[src/rtl/decode_pipe.sv]
// decode_pipe: registered MIPS-I decode stage. It reads the register file,
// forwards operands from EX/MEM, stalls on load-use (or on any RAW hazard
// when forwarding is disabled) and resolves branches and jumps in the stage.
//
//   state   | meaning
//   --------+-----------------------------------------------------------
//   S_RUN   | normal operation, instructions accepted and issued
//   S_STALL | RAW hazard, instruction held in IF, bubbles issued
//   S_FLUSH | taken branch without delay slot, next accepted slot dropped
module decode_pipe #(
  parameter int DELAY_SLOT = 1,
  parameter int FWD_EN     = 1,
  parameter int LINK_REG   = 31
) (
  input  logic        clk,
  input  logic        rst,
  input  logic        if_valid,
  input  logic [31:0] if_inst,
  input  logic [31:0] if_pc,
  output logic        id_ready,
  output logic [4:0]  reg1_addr,
  output logic [4:0]  reg2_addr,
  input  logic [31:0] reg1_data,
  input  logic [31:0] reg2_data,
  input  logic        ex_fwd_wreg,
  input  logic        ex_fwd_load,
  input  logic [4:0]  ex_fwd_addr,
  input  logic [31:0] ex_fwd_data,
  input  logic        mem_fwd_wreg,
  input  logic [4:0]  mem_fwd_addr,
  input  logic [31:0] mem_fwd_data,
  input  logic        ex_ready,
  output logic        ex_valid,
  output logic [3:0]  ex_alu_op,
  output logic [31:0] ex_op_a,
  output logic [31:0] ex_op_b,
  output logic        ex_wreg,
  output logic [4:0]  ex_wraddr,
  output logic        ex_mem_rd,
  output logic        ex_mem_wr,
  output logic        ex_mem_byte,
  output logic [31:0] ex_store_data,
  output logic        ex_illegal,
  output logic        redirect_valid,
  output logic [31:0] redirect_pc
);

  localparam logic [3:0] ALU_ADD   = 4'd0;
  localparam logic [3:0] ALU_SUB   = 4'd1;
  localparam logic [3:0] ALU_AND   = 4'd2;
  localparam logic [3:0] ALU_OR    = 4'd3;
  localparam logic [3:0] ALU_XOR   = 4'd4;
  localparam logic [3:0] ALU_NOR   = 4'd5;
  localparam logic [3:0] ALU_SLT   = 4'd6;
  localparam logic [3:0] ALU_SLTU  = 4'd7;
  localparam logic [3:0] ALU_SLL   = 4'd8;
  localparam logic [3:0] ALU_SRL   = 4'd9;
  localparam logic [3:0] ALU_SRA   = 4'd10;
  localparam logic [3:0] ALU_PASSB = 4'd11;

  localparam logic [4:0] LINK_ADDR = LINK_REG[4:0];

  typedef enum logic [1:0] {S_RUN, S_STALL, S_FLUSH} state_t;
  state_t state;

  logic [5:0]  opcode, funct;
  logic [4:0]  rs, rt, rd, shamt;
  logic [15:0] imm;
  logic [31:0] imm_s, imm_z, pc4, pc8;
  logic [31:0] rs_val, rt_val;

  assign opcode = if_inst[31:26];
  assign rs     = if_inst[25:21];
  assign rt     = if_inst[20:16];
  assign rd     = if_inst[15:11];
  assign shamt  = if_inst[10:6];
  assign funct  = if_inst[5:0];
  assign imm    = if_inst[15:0];
  assign imm_s  = {{16{imm[15]}}, imm};
  assign imm_z  = {16'h0000, imm};
  assign pc4    = if_pc + 32'd4;
  assign pc8    = if_pc + 32'd8;

  assign reg1_addr = rs;
  assign reg2_addr = rt;

  // Operand source: $0 is hard zero, then EX (non-load), MEM, register file.
  function automatic logic [31:0] pick(input logic [4:0] a, input logic [31:0] rf);
    if (a == 5'd0)
      return 32'd0;
    else if (FWD_EN != 0 && ex_fwd_wreg && !ex_fwd_load && ex_fwd_addr == a)
      return ex_fwd_data;
    else if (FWD_EN != 0 && mem_fwd_wreg && mem_fwd_addr == a)
      return mem_fwd_data;
    else
      return rf;
  endfunction

  assign rs_val = pick(rs, reg1_data);
  assign rt_val = pick(rt, reg2_data);

  logic [3:0]  d_alu;
  logic [31:0] d_op_a, d_op_b, br_target;
  logic        d_wreg, d_mem_rd, d_mem_wr, d_mem_byte, d_illegal;
  logic [4:0]  d_wraddr;
  logic        uses_rs, uses_rt, br_taken;

  // Instruction decode, operand substitution and branch resolution.
  always_comb begin
    d_alu      = ALU_ADD;
    d_op_a     = rs_val;
    d_op_b     = rt_val;
    d_wreg     = 1'b0;
    d_wraddr   = rd;
    d_mem_rd   = 1'b0;
    d_mem_wr   = 1'b0;
    d_mem_byte = 1'b0;
    d_illegal  = 1'b0;
    uses_rs    = 1'b0;
    uses_rt    = 1'b0;
    br_taken   = 1'b0;
    br_target  = pc4 + {imm_s[29:0], 2'b00};
    case (opcode)
      6'h00: begin
        d_wreg  = 1'b1;
        uses_rs = 1'b1;
        uses_rt = 1'b1;
        case (funct)
          6'h20, 6'h21: d_alu = ALU_ADD;
          6'h22, 6'h23: d_alu = ALU_SUB;
          6'h24: d_alu = ALU_AND;
          6'h25: d_alu = ALU_OR;
          6'h26: d_alu = ALU_XOR;
          6'h27: d_alu = ALU_NOR;
          6'h2A: d_alu = ALU_SLT;
          6'h2B: d_alu = ALU_SLTU;
          6'h00, 6'h02, 6'h03: begin
            d_alu   = (funct == 6'h00) ? ALU_SLL : (funct == 6'h02) ? ALU_SRL : ALU_SRA;
            d_op_a  = {27'd0, shamt};
            uses_rs = 1'b0;
          end
          6'h04, 6'h06, 6'h07: begin
            d_alu  = (funct == 6'h04) ? ALU_SLL : (funct == 6'h06) ? ALU_SRL : ALU_SRA;
            d_op_a = {27'd0, rs_val[4:0]};
          end
          6'h08: begin
            d_wreg    = 1'b0;
            uses_rt   = 1'b0;
            br_taken  = 1'b1;
            br_target = rs_val;
          end
          default: begin
            d_wreg    = 1'b0;
            uses_rs   = 1'b0;
            uses_rt   = 1'b0;
            d_illegal = 1'b1;
          end
        endcase
      end
      6'h08, 6'h09, 6'h0A, 6'h0B: begin
        d_alu    = (opcode == 6'h0A) ? ALU_SLT : (opcode == 6'h0B) ? ALU_SLTU : ALU_ADD;
        d_op_b   = imm_s;
        d_wreg   = 1'b1;
        d_wraddr = rt;
        uses_rs  = 1'b1;
      end
      6'h0C, 6'h0D, 6'h0E: begin
        d_alu    = (opcode == 6'h0C) ? ALU_AND : (opcode == 6'h0D) ? ALU_OR : ALU_XOR;
        d_op_b   = imm_z;
        d_wreg   = 1'b1;
        d_wraddr = rt;
        uses_rs  = 1'b1;
      end
      6'h0F: begin
        d_alu    = ALU_PASSB;
        d_op_b   = {imm, 16'h0000};
        d_wreg   = 1'b1;
        d_wraddr = rt;
      end
      6'h23, 6'h24: begin
        d_op_b     = imm_s;
        d_wreg     = 1'b1;
        d_wraddr   = rt;
        d_mem_rd   = 1'b1;
        d_mem_byte = (opcode == 6'h24);
        uses_rs    = 1'b1;
      end
      6'h2B: begin
        d_op_b   = imm_s;
        d_mem_wr = 1'b1;
        uses_rs  = 1'b1;
        uses_rt  = 1'b1;
      end
      6'h04, 6'h05: begin
        uses_rs  = 1'b1;
        uses_rt  = 1'b1;
        br_taken = (opcode == 6'h04) ? (rs_val == rt_val) : (rs_val != rt_val);
      end
      6'h06: begin
        uses_rs  = 1'b1;
        br_taken = rs_val[31] | (rs_val == 32'd0);
      end
      6'h02, 6'h03: begin
        br_taken  = 1'b1;
        br_target = {pc4[31:28], if_inst[25:0], 2'b00};
        if (opcode == 6'h03) begin
          d_alu    = ALU_PASSB;
          d_op_b   = (DELAY_SLOT != 0) ? pc8 : pc4;
          d_wreg   = 1'b1;
          d_wraddr = LINK_ADDR;
        end
      end
      default: d_illegal = 1'b1;
    endcase
  end

  logic ex_hit_rs, ex_hit_rt, mem_hit_rs, mem_hit_rt, raw, hazard, accept;

  assign ex_hit_rs  = ex_fwd_wreg  && ex_fwd_addr  != 5'd0 && ex_fwd_addr  == rs;
  assign ex_hit_rt  = ex_fwd_wreg  && ex_fwd_addr  != 5'd0 && ex_fwd_addr  == rt;
  assign mem_hit_rs = mem_fwd_wreg && mem_fwd_addr != 5'd0 && mem_fwd_addr == rs;
  assign mem_hit_rt = mem_fwd_wreg && mem_fwd_addr != 5'd0 && mem_fwd_addr == rt;

  // With forwarding only an EX load blocks; without it any pending producer does.
  assign raw = (FWD_EN != 0)
             ? (ex_fwd_load && ((uses_rs && ex_hit_rs) || (uses_rt && ex_hit_rt)))
             : ((uses_rs && (ex_hit_rs || mem_hit_rs)) || (uses_rt && (ex_hit_rt || mem_hit_rt)));

  // A slot being flushed is discarded anyway, so it never waits on operands.
  assign hazard   = if_valid && (state != S_FLUSH) && raw;
  assign id_ready = ex_ready && !hazard;
  assign accept   = if_valid && id_ready;

  // Issue registers, redirect pulse and the RUN/STALL/FLUSH sequencing.
  always_ff @(posedge clk or posedge rst) begin
    if (rst) begin
      state          <= S_RUN;
      ex_valid       <= 1'b0;
      ex_alu_op      <= 4'd0;
      ex_op_a        <= 32'd0;
      ex_op_b        <= 32'd0;
      ex_wreg        <= 1'b0;
      ex_wraddr      <= 5'd0;
      ex_mem_rd      <= 1'b0;
      ex_mem_wr      <= 1'b0;
      ex_mem_byte    <= 1'b0;
      ex_store_data  <= 32'd0;
      ex_illegal     <= 1'b0;
      redirect_valid <= 1'b0;
      redirect_pc    <= 32'd0;
    end else begin
      redirect_valid <= 1'b0;
      if (ex_ready) begin
        if (accept && state != S_FLUSH) begin
          ex_valid      <= 1'b1;
          ex_alu_op     <= d_alu;
          ex_op_a       <= d_op_a;
          ex_op_b       <= d_op_b;
          ex_wreg       <= d_wreg;
          ex_wraddr     <= d_wraddr;
          ex_mem_rd     <= d_mem_rd;
          ex_mem_wr     <= d_mem_wr;
          ex_mem_byte   <= d_mem_byte;
          ex_store_data <= rt_val;
          ex_illegal    <= d_illegal;
          if (br_taken) begin
            redirect_valid <= 1'b1;
            redirect_pc    <= br_target;
            state          <= (DELAY_SLOT != 0) ? S_RUN : S_FLUSH;
          end else begin
            state <= S_RUN;
          end
        end else begin
          ex_valid      <= 1'b0;
          ex_alu_op     <= 4'd0;
          ex_op_a       <= 32'd0;
          ex_op_b       <= 32'd0;
          ex_wreg       <= 1'b0;
          ex_wraddr     <= 5'd0;
          ex_mem_rd     <= 1'b0;
          ex_mem_wr     <= 1'b0;
          ex_mem_byte   <= 1'b0;
          ex_store_data <= 32'd0;
          ex_illegal    <= 1'b0;
          if (accept)
            state <= S_RUN;
          else if (hazard)
            state <= S_STALL;
          else if (state == S_STALL)
            state <= S_RUN;
        end
      end
    end
  end

endmodule

[config.mk]
export PLATFORM = asap7
export DESIGN_NAME = decode_pipe
export DESIGN_NICKNAME = d
export VERILOG_FILES = /design/src/rtl/decode_pipe.sv
export SDC_FILE = /design/constraint.sdc
export NUM_CORES = 1
export LEC_CHECK = 0
export ABC_AREA = 1
export BUFFER_PORTS_ARGS = -buffer_cell BUFx2_ASAP7_75t_R
export CAP_MARGIN = 20
export CORE_MARGIN = 1
export CORE_UTILIZATION = 30
export CORNER = WC
export DETAILED_ROUTE_END_ITERATION = 10
export SYNTH_ARGS = -nofsm -noshare
export SYNTH_HDL_FRONTEND = slang
export SYNTH_SLANG_ARGS = --single-unit
[constraint.sdc]
# times in ps, capacitances in fF
create_clock -name clk -period 900 [get_ports clk]
set_clock_uncertainty 20 [all_clocks]
set_input_delay 135 -clock clk [delete_from_list [all_inputs] [get_ports clk]]
set_output_delay 135 -clock clk [all_outputs]
set_load 5 [all_outputs]
== After elaboration in Yosys (flattened, before gate mapping) ==
Cells that the tools add are included.
Word-level totals
  input bits: 209
  bits in registers: 146
  ROM bits: 0
  memories kept: 0
  memory bits (writable): 0
  bits in latches: 0
Operators by class
  reduce and logical (&&, ||, !) cells: 44
  $lt $le $gt $ge: 0
  shifts and indexed selects: 0
  multiply operators: 0
  bitwise logic cells: 1
  add/sub/neg operators: 3
  multiplexer cells: 57
  equality and inequality tests: 40
  div/mod/pow operators: 0
Operators by type and width (count)
  $mux W32: 12
  $pmux W32 S2: 2
  $pmux W32 S4: 1
  $eq A6 B6 Y1 const B: 13
  $eq A6 B4 Y1 const B: 9
  $eq A6 B3 Y1 const B: 6
  $pmux W4 S9: 1
  $add A32 B3 Y32 const B: 1
  $add A32 B32 Y32: 1
  $add A32 B4 Y32 const B: 1
  $eq A32 B32 Y1: 1
  $logic_not A32 Y1: 1
  $ne A32 B32 Y1: 1
  $reduce_or A16 Y1: 2
  $eq A6 B2 Y1 const B: 4
  $eq A5 B5 Y1: 4
  $pmux W4 S5: 1
  $mux W1: 18
  $reduce_or A17 Y1: 1
  $logic_and A1 B1 Y1: 16
  $mux W2: 8
  $reduce_or A14 Y1: 1
  $reduce_or A13 Y1: 1
  $logic_not A6 Y1: 2
  other kinds (22): 37

== Longest topological paths before layout ==
Gate-level depths: netlist of the first run.
  depth in word-level cells: 14
  gate-level depth with buffers: 20

== Least setup slack after synthesis of the first run ==
OpenSTA, ideal clock, no wires.
  kind: input-to-reg
  from: input port if_inst[22]
  to: register redirect_pc[10]
  arrival: 738.8 ps
  buffers on the path: 3
  required time: 843.9 ps
  stages: 18
  setup slack: 105.1 ps
  cell sequence: BUFx6f XOR2x2 NOR2x2 NAND3x2 BUFx12f OAI21x1 NAND2x1 XNOR2x2 NAND2x1 NOR2x1 NAND2x1 NOR2x1 AOI21x1 OAI21x1 AOI21x1 BUFx12f NAND2x2 NAND2x2
Between the ends
  word-level cells in the longest chain between the ends: 11
Ends and longest elaborated chain
  from (decl): line 18  | input logic [31:0] if_inst,
  parallel branches: the longest is 11 deep, another holds $mux W32
  to (signal assigned): line 268  | redirect_pc <= br_target;
  to (decl): line 45  | output logic [31:0] redirect_pc
Parallel ways; which one is timed is not known.
A chain may end at the register's enable or synchronous reset.

== Worst setup path in the final report of the first run ==
  from: input port if_inst[2]
  to: output port id_ready
Between the ends
  word-level cells in the longest chain between the ends: 10
Ends and longest elaborated chain
  $eq A6 B2 Y1 (tied with other cells): line 128  | case (funct)
  $reduce_or A16 Y1 (no line) / $reduce_or A14 Y1 (equally long branches)
  $mux W1: line 128
  $pmux W1 S2: line 123  | case (opcode)
  $logic_and A1 B1 Y1: line 226  | ? (ex_fwd_load && ((uses_rs && ex_hit_rs) || (uses_rt && ex_hit_rt)))
  $logic_or A1 B1 Y1 (*): line 226
  $logic_and A1 B1 Y1 (*): line 226
  $logic_and A1 B1 Y1 (*): line 230  | assign hazard = if_valid && (state != S_FLUSH) && raw;
  $logic_not A1 Y1 (*): line 231  | assign id_ready = ex_ready && !hazard;
  $logic_and A1 B1 Y1 (*): line 231
  to (decl): line 20  | output logic id_ready,
Mark *: on every way between the ends. The rest lies on a longest branch, timed or not.

==> results of run 1 <==
==> report_power, final <==
part	internal (mW)	switching (mW)	total [mW]	leakage, nW
Combinational	0.112	0.192	0.307	2540
Clock	0.113	0.0824	0.195	150
Sequential	0.133	0.00854	0.142	302
==> state kept, by name, indices dropped and copies added, names as in the netlist, 4 cells and up <==
signal and count:
ex_op_a 32, redirect_pc 32, ex_wraddr 5, ex_op_b 32, ex_store_data 32, ex_alu_op 4
==> layout make-up <==
type                            count  area share, %
Clock buffer                       18           1.82
Tie cell                          144           2.08
Inverter                          378           5.49
Multi-Input combinational cell   1506           57.7
Sequential cell                   144           18.0
Clock inverter                     14           1.09
Timing Repair Buffer              444           11.2
Tap cell                          273           2.62
==> worst register-to-register path, stage by stage (launching register included) <==
cell and delay [ps]:
DFFASRHQNx1 85, INVx1 32, NAND2x1 27, NAND2x2 26
==> routing by layer <==
metal	share of wire (%)	routed length [um]	GRT usage (%)	up-vias
M5	5.6	516	3.69	2
M6	0	0	0	2
M2	36	3320	23.9	12300
M1	-	-	-	7781
M3	49	4510	22.4	1492
M7	0	0	0	-
M4	9.5	878	3.16	351
==> layout by cell type, fill, tap and decap left out, types with 4 or more instances in the layout <==
cell	n
OR3x1	16
AOI22x1	10
OA211x2	23
XNOR2x1	32
BUFx16f	16
AOI21x1	182
BUFx6f	17
NOR3x2	6
NOR2x1	183
OAI22x1	45
AO32x1	67
CKINVDCx5p33	4
NOR2x2	4
NOR3x1	52
NAND2x1	245
INVx2	4
AND3x1	33
DFFASRHQNx1	144
OAI21x1	133
NAND3x1	22
XNOR2x2	28
OA21x2	22
INVx1	372
AOI211x1	6
TIEHIx1	144
OR2x2	4
AO21x1	92
BUFx5	7
BUFx3	13
AND4x1	13
AO221x1	12
AND2x2	50
NAND2x2	96
BUFx2	407
AO22x1	22
XOR2x2	95
==> logic make-up after synthesis <==
logic type / count (synthesis)
compound gates: 618
xor+xnor: 155
fa+ha+maj: 3
buf+inv: 548
flops: 144
other cells: 1
simple gates: 730
==> metrics by stage <==
stage	power, mW	std cells
after floorplan	0.377	2342
after global placement	0.450	2889
after detailed placement	0.450	2889
after CTS	0.646	2921
after global routing	0.665	2921
final	0.644	2921
==> worst paths after layout <==
path                                              from  slack [ps]                       endpoint
max                                         if_inst[2]          93                       id_ready
min                                                rst          32  ex_store_data[13]$_DFFE_PP0P_
max reg2reg                redirect_pc[17]$_DFFE_PP0P_         681    redirect_pc[17]$_DFFE_PP0P_
min reg2reg                     ex_op_b[5]$_DFFE_PP0P_          61         ex_op_b[5]$_DFFE_PP0P_
max in group asynchronous                          rst         610    redirect_pc[10]$_DFFE_PP0P_
min in group clk                              if_pc[0]          39         ex_op_b[0]$_DFFE_PP0P_
==> impl_results.md, run 1 <==
* Netlist cell types at 45
* Mapped Area at 262 um2
* Dominant cells by area after synthesis: DFFASRHQNx1 21%, NAND2x1 8.2%, AOI21x1 8.1%, INVx1 6.3%, NOR2x1 6.1%
* Ant diodes at 0
* Crit path max-delay family: compound AO/OA/AOI/OAI gates
* Post-synth top cells: 374 x INVx1, 245 x NAND2x1, 183 x NOR2x1, 182 x AOI21x1, 144 x DFFASRHQNx1
* Worst Path Buf+Inv at 4
* Setup TNS at 0 ps
* Gr ovfl total at 0
* I/O pin count at around 360
* Worst path depth at 12
* Global-route wire length before repair at between 10,000 and 15,000 um
* YS warnings at 1
* Final core occ at 35.0%
* Drc violations at 0
* Hold slack at 32.0 ps
* Width of the chip at 31.5 um
* Power Density at 2120 mW/mm2
* Unrepaired setup endpoints after global routing: no
* Yosys top cell by area: DFFASRHQNx1
* Syn Inst Count at 2,199
* Critical Path AT at 652 ps
* Crit. End Element: primary output
* Max_slew headroom at 19.8%
* Crit-path max cell delay at roughly 63 ps
* Root buf cell: BUFx8
* Status: finished clean
* R2R cell count at 3
* Most used DFF post-synth: DFFASRHQNx1
* Hold Crit Class: input port to asynchronous set/reset pin
* Footprint of the multi-input gates at about 170 um2
* Fmax at 1240 MHz
* Die Ht at 31.5 um
* Die Area at roughly 990 um2
* I/O Buffers at 363
* Cell with the most instances after synthesis: INVx1
* ANT nets after route at 0
* Share of cells above drive strength 1 at 30.8%
* Max IR drop VDD at 1.59 mV
* Mapped Avg Cell Area at 0.119 um2
* Final nets at 2,845
* Final Hold Fails at 0
* CTS Buf Count at 17
* CTS tree: built
* Fill cells at 4,380
* Layout area overhead at 16.0%
* Vias in the first global route at roughly 19,000
* Final worst-path cycle share at 89.6%
* Clk Latency, worst-skew pair at 121 ps
* Setup Fix Bufs, Post-CTS at 0
* Final setup vio count at 0
* CTS clk-pin slew, worst paths at 20 ps
* 1st-iter DRT viols at 574
* Req. time, crit path at ~750 ps
* DP HPWL at approximately 7900 um
* Tot GR Track Use at roughly 11%
* Gates resized, CTS repair at 0
* Crit path kind: input port to primary output
* Compound-gate portion of the synthesized area at 27.5%
* Critical-path top delay cell: AND2x2
* Final Worst Setup Slack at 93.2 ps
* First-pass DRT Iterations at 4
* CTS sink cnt at 144
* Initial Util at 30.1%
* Crit-path max FO at 13
* Seq/Total Area, Yosys at 20.9%
* Clock Tree Buf Depth at 2
* Core area at 868 um2
* Crit path launch type: input port
* Synthesized-area fraction occupied by adder cells at 0.178%
* Seq. cell area at 54.6 um2
* Minimum clock period at a little over 800 ps
* Max-slew violations at 0
* Via count at 21,900
* CP Cell Sequence: BUFx2, INVx1, NOR2x1, AND3x1, NOR2x1, OA21x2, INVx1, OA21x2, OA211x2, OAI21x1, AND2x2, BUFx2
* H-tree level count at 4
* Aggregate routed wire length at 9220 um
* Least-Margin Pin Slew at roughly 260 ps
* Synthesized-area fraction occupied by and/or/nand/nor cells at 29.5%
* Row count at 109
* XOR/XNOR Fraction of Synth Area at about a tenth
* Largest net degree at the start of global routing at 54
* Yosys top cell area share at between 20% and 30%
* Fraction of registers with async set/reset at 100%
* Setup Slack @ Placement at roughly 20 ps
* Hold bufs inserted after CTS at 0
* Main combinational cell family by area after synthesis: simple AND/OR/NAND/NOR gates
* Design area at 303 um2
* Placed cell area at 295 um2
* Number of max-cap violations at 0
* Flops & latches, synth at 144
* Avg WL per Cell at 3.16 um
* RePlAce Congestion at roughly 0.64
* Leak pwr at 2990 nW
* Via/cell ratio at between 7 and 8
Note: power is estimated with default switching activity, not from simulation.
==> run 2: changes to the inputs <==
--- a/config.mk
+++ b/config.mk
@@ -8,10 +8,12 @@
 export ABC_AREA = 1
 export BUFFER_PORTS_ARGS = -buffer_cell BUFx2_ASAP7_75t_R
 export CAP_MARGIN = 20
+export CORE_ASPECT_RATIO = 0.5
 export CORE_MARGIN = 1
 export CORE_UTILIZATION = 30
 export CORNER = WC
 export DETAILED_ROUTE_END_ITERATION = 10
+export SETUP_SLACK_MARGIN = 40.0
 export SYNTH_ARGS = -nofsm -noshare
 export SYNTH_HDL_FRONTEND = slang
 export SYNTH_SLANG_ARGS = --single-unit
==> impl_results.md, run 2 (synthesis results as in run 1) <==
* Crit Reg-Reg Endpoint: redirect_pc[14]$_DFFE_PP0P_
* R2R cell count at 3
* Largest net degree at the start of global routing at 68
* Most frequent cells in the layout: 427 x BUFx2, 372 x INVx1, 245 x NAND2x1
* I/O Buffers at 363
* Crit-path max cell delay at 60 ps
* Crit path max-delay family: compound AO/OA/AOI/OAI gates
* Avg WL per Cell at 3.04 um
* Core area at 867 um2
* Clk Latency, worst-skew pair at 123 ps
* Final setup vio count at 0
* Via/cell ratio at 7.66
* Critical-path top delay cell: INVx1
* Power Density at 2130 mW/mm2
* CTS Buf Count at 17
* Seq pwr share at between 20% and 30%
* Final nets at ~2,900
* RePlAce Congestion at 0.625
* Fmax at 1260 MHz
* CTS clk-pin slew, worst paths at 20 ps
* Switching pwr at 274 uW
* Minimum clock period at 791 ps
* CP Cell Sequence: BUFx2, INVx1, NOR2x1, AND3x1, NOR2x1, OA21x2, INVx1, OA21x2, OA211x2, OAI21x1, AND2x2, BUFx2
* Req. time, crit path at 745 ps
* WL M2 at 2780 um
* Gates resized, CTS repair at 0
* Number of max-cap violations at 0
* Setup Fix Bufs, Post-CTS at 0
* Critical Path AT at 636 ps
* CTS tree: built
* Least-Margin Pin Slew at 275 ps
* Worst path depth at 12
* First-pass DRT Iterations at 4
* Crit path capture: id_ready
* Width of the chip at 43.8 um
* DP HPWL at about 7400 um
* Unrepaired setup endpoints after global routing: no
* Setup TNS at 0 ps
* Tot GR Track Use at 10.2%
* Via count at 21,900
* Row count at 77
* Leak pwr at 3020 nW
* Placed cell area at 294 um2
* Max IR drop VDD at 1.18 mV
* Hold bufs inserted after CTS at 0
* Drc violations at 0
* Clock power frac at 30.1%
* Initial Util at 30.2%
* Status: finished clean
* Hold Crit Class: input port to asynchronous set/reset pin
* FF-to-FF Start: redirect_pc[14]$_DFFE_PP0P_
* H-tree level count at 4
* Die Ht at 22.9 um
* Gr ovfl total at 0
* Combinational share of power at between 40% and 50%
* Max-slew violations at 0
* Crit-path max FO at 5
* ANT nets after route at 0
* CTS sink cnt at around 140
* Aggregate routed wire length at 8700 um
* Setup crit start: if_inst[2]
* Worst Path Buf+Inv at 4
* Crit. End Element: primary output
* Root buf cell: BUFx8
* Global-route wire length before repair at between 10,000 and 15,000 um
* Commonest non-fill, non-tap cell in the layout: BUFx2
* Clock Tree Buf Depth at 2
* Final Hold Fails at 0
* I/O pin count at about 360
* Share of cells above drive strength 1 at between 30% and 40%
* Sw frac at 42.6%
* Die Area at between 0.001 and 0.0015 mm2
* Int Pwr at 366 uW
* Crit path launch type: input port
* R2r setup slk at 684 ps
* Layout area overhead at 15.5%
* 1st-iter DRT viols at 406
* Max_slew headroom at around 14%
* Crit path kind: input port to primary output
* Ant diodes at 0
* Final worst-path cycle share at 87.9%
* Design area at 302 um2
* WL M4 at 899 um
* Vias in the first global route at 20,000
* WL M3 at 4510 um
run 2: layer usage:
metal	part of all wire, %	vias to the layer above	global-route usage [%]
M3	52	1621	22.0
M4	10	449	3.06
M6	0.080	0	0
M1	-	7835	-
M5	5.7	4	3.58
M7	0	-	0
M2	32	12000	20.9
run 2: worst min-delay path by stage:
stage,to,depth (start not counted)
floorplan,ex_op_b[14]$_DFFE_PP0P_,1
global placement,ex_wraddr[4]$_DFFE_PP0P_,1
detailed placement,ex_op_b[0]$_DFFE_PP0P_,1
CTS,ex_op_b[0]$_DFFE_PP0P_,3
global route,ex_store_data[0]$_DFFE_PP0P_,2
finish,ex_store_data[6]$_DFFE_PP0P_,2
run 2: worst register-to-register path, stage delays in order, from the launching register on:
cell	delay, ps
DFFASRHQNx1	86
INVx1	34
NAND2x1	26
NAND2x2	22
run 2: per-stage QoR:
step           total power [mW]  hold WS, ps  util, %  setup slack [ps]  instances
6_report                  0.643         35.7     34.9               109       2863
5_1_grt                   0.663         30.7     34.9              99.7       2863
4_1_cts                   0.644         38.1     34.9               120       2863
3_5_place_dp              0.451         60.9     33.9              20.1       2831
3_3_place_gp              0.450         60.9     33.9              21.6       2831
2_1_floorplan             0.377         58.1        -              57.6       2342
run 2: layout make-up:
type,instances,area [um2]
clock buffer,22,6.11
clock inverter,10,1.94
fill,4187,565
inverter,378,16.7
multi-input combinational,1506,175
sequential,144,54.6
tap,193,5.63
tie,144,6.30
timing repair buffer,466,35.9
run 2: power by group through the flow:
stage / combinational (mW) / sequential (mW) / clock [mW]
finish: 0.308 / 0.142 / 0.194
global route: 0.320 / 0.142 / 0.201
CTS: 0.308 / 0.142 / 0.194
detailed placement: 0.307 / 0.144 / 0
global placement: 0.306 / 0.143 / 0
floorplan: 0.234 / 0.143 / 0
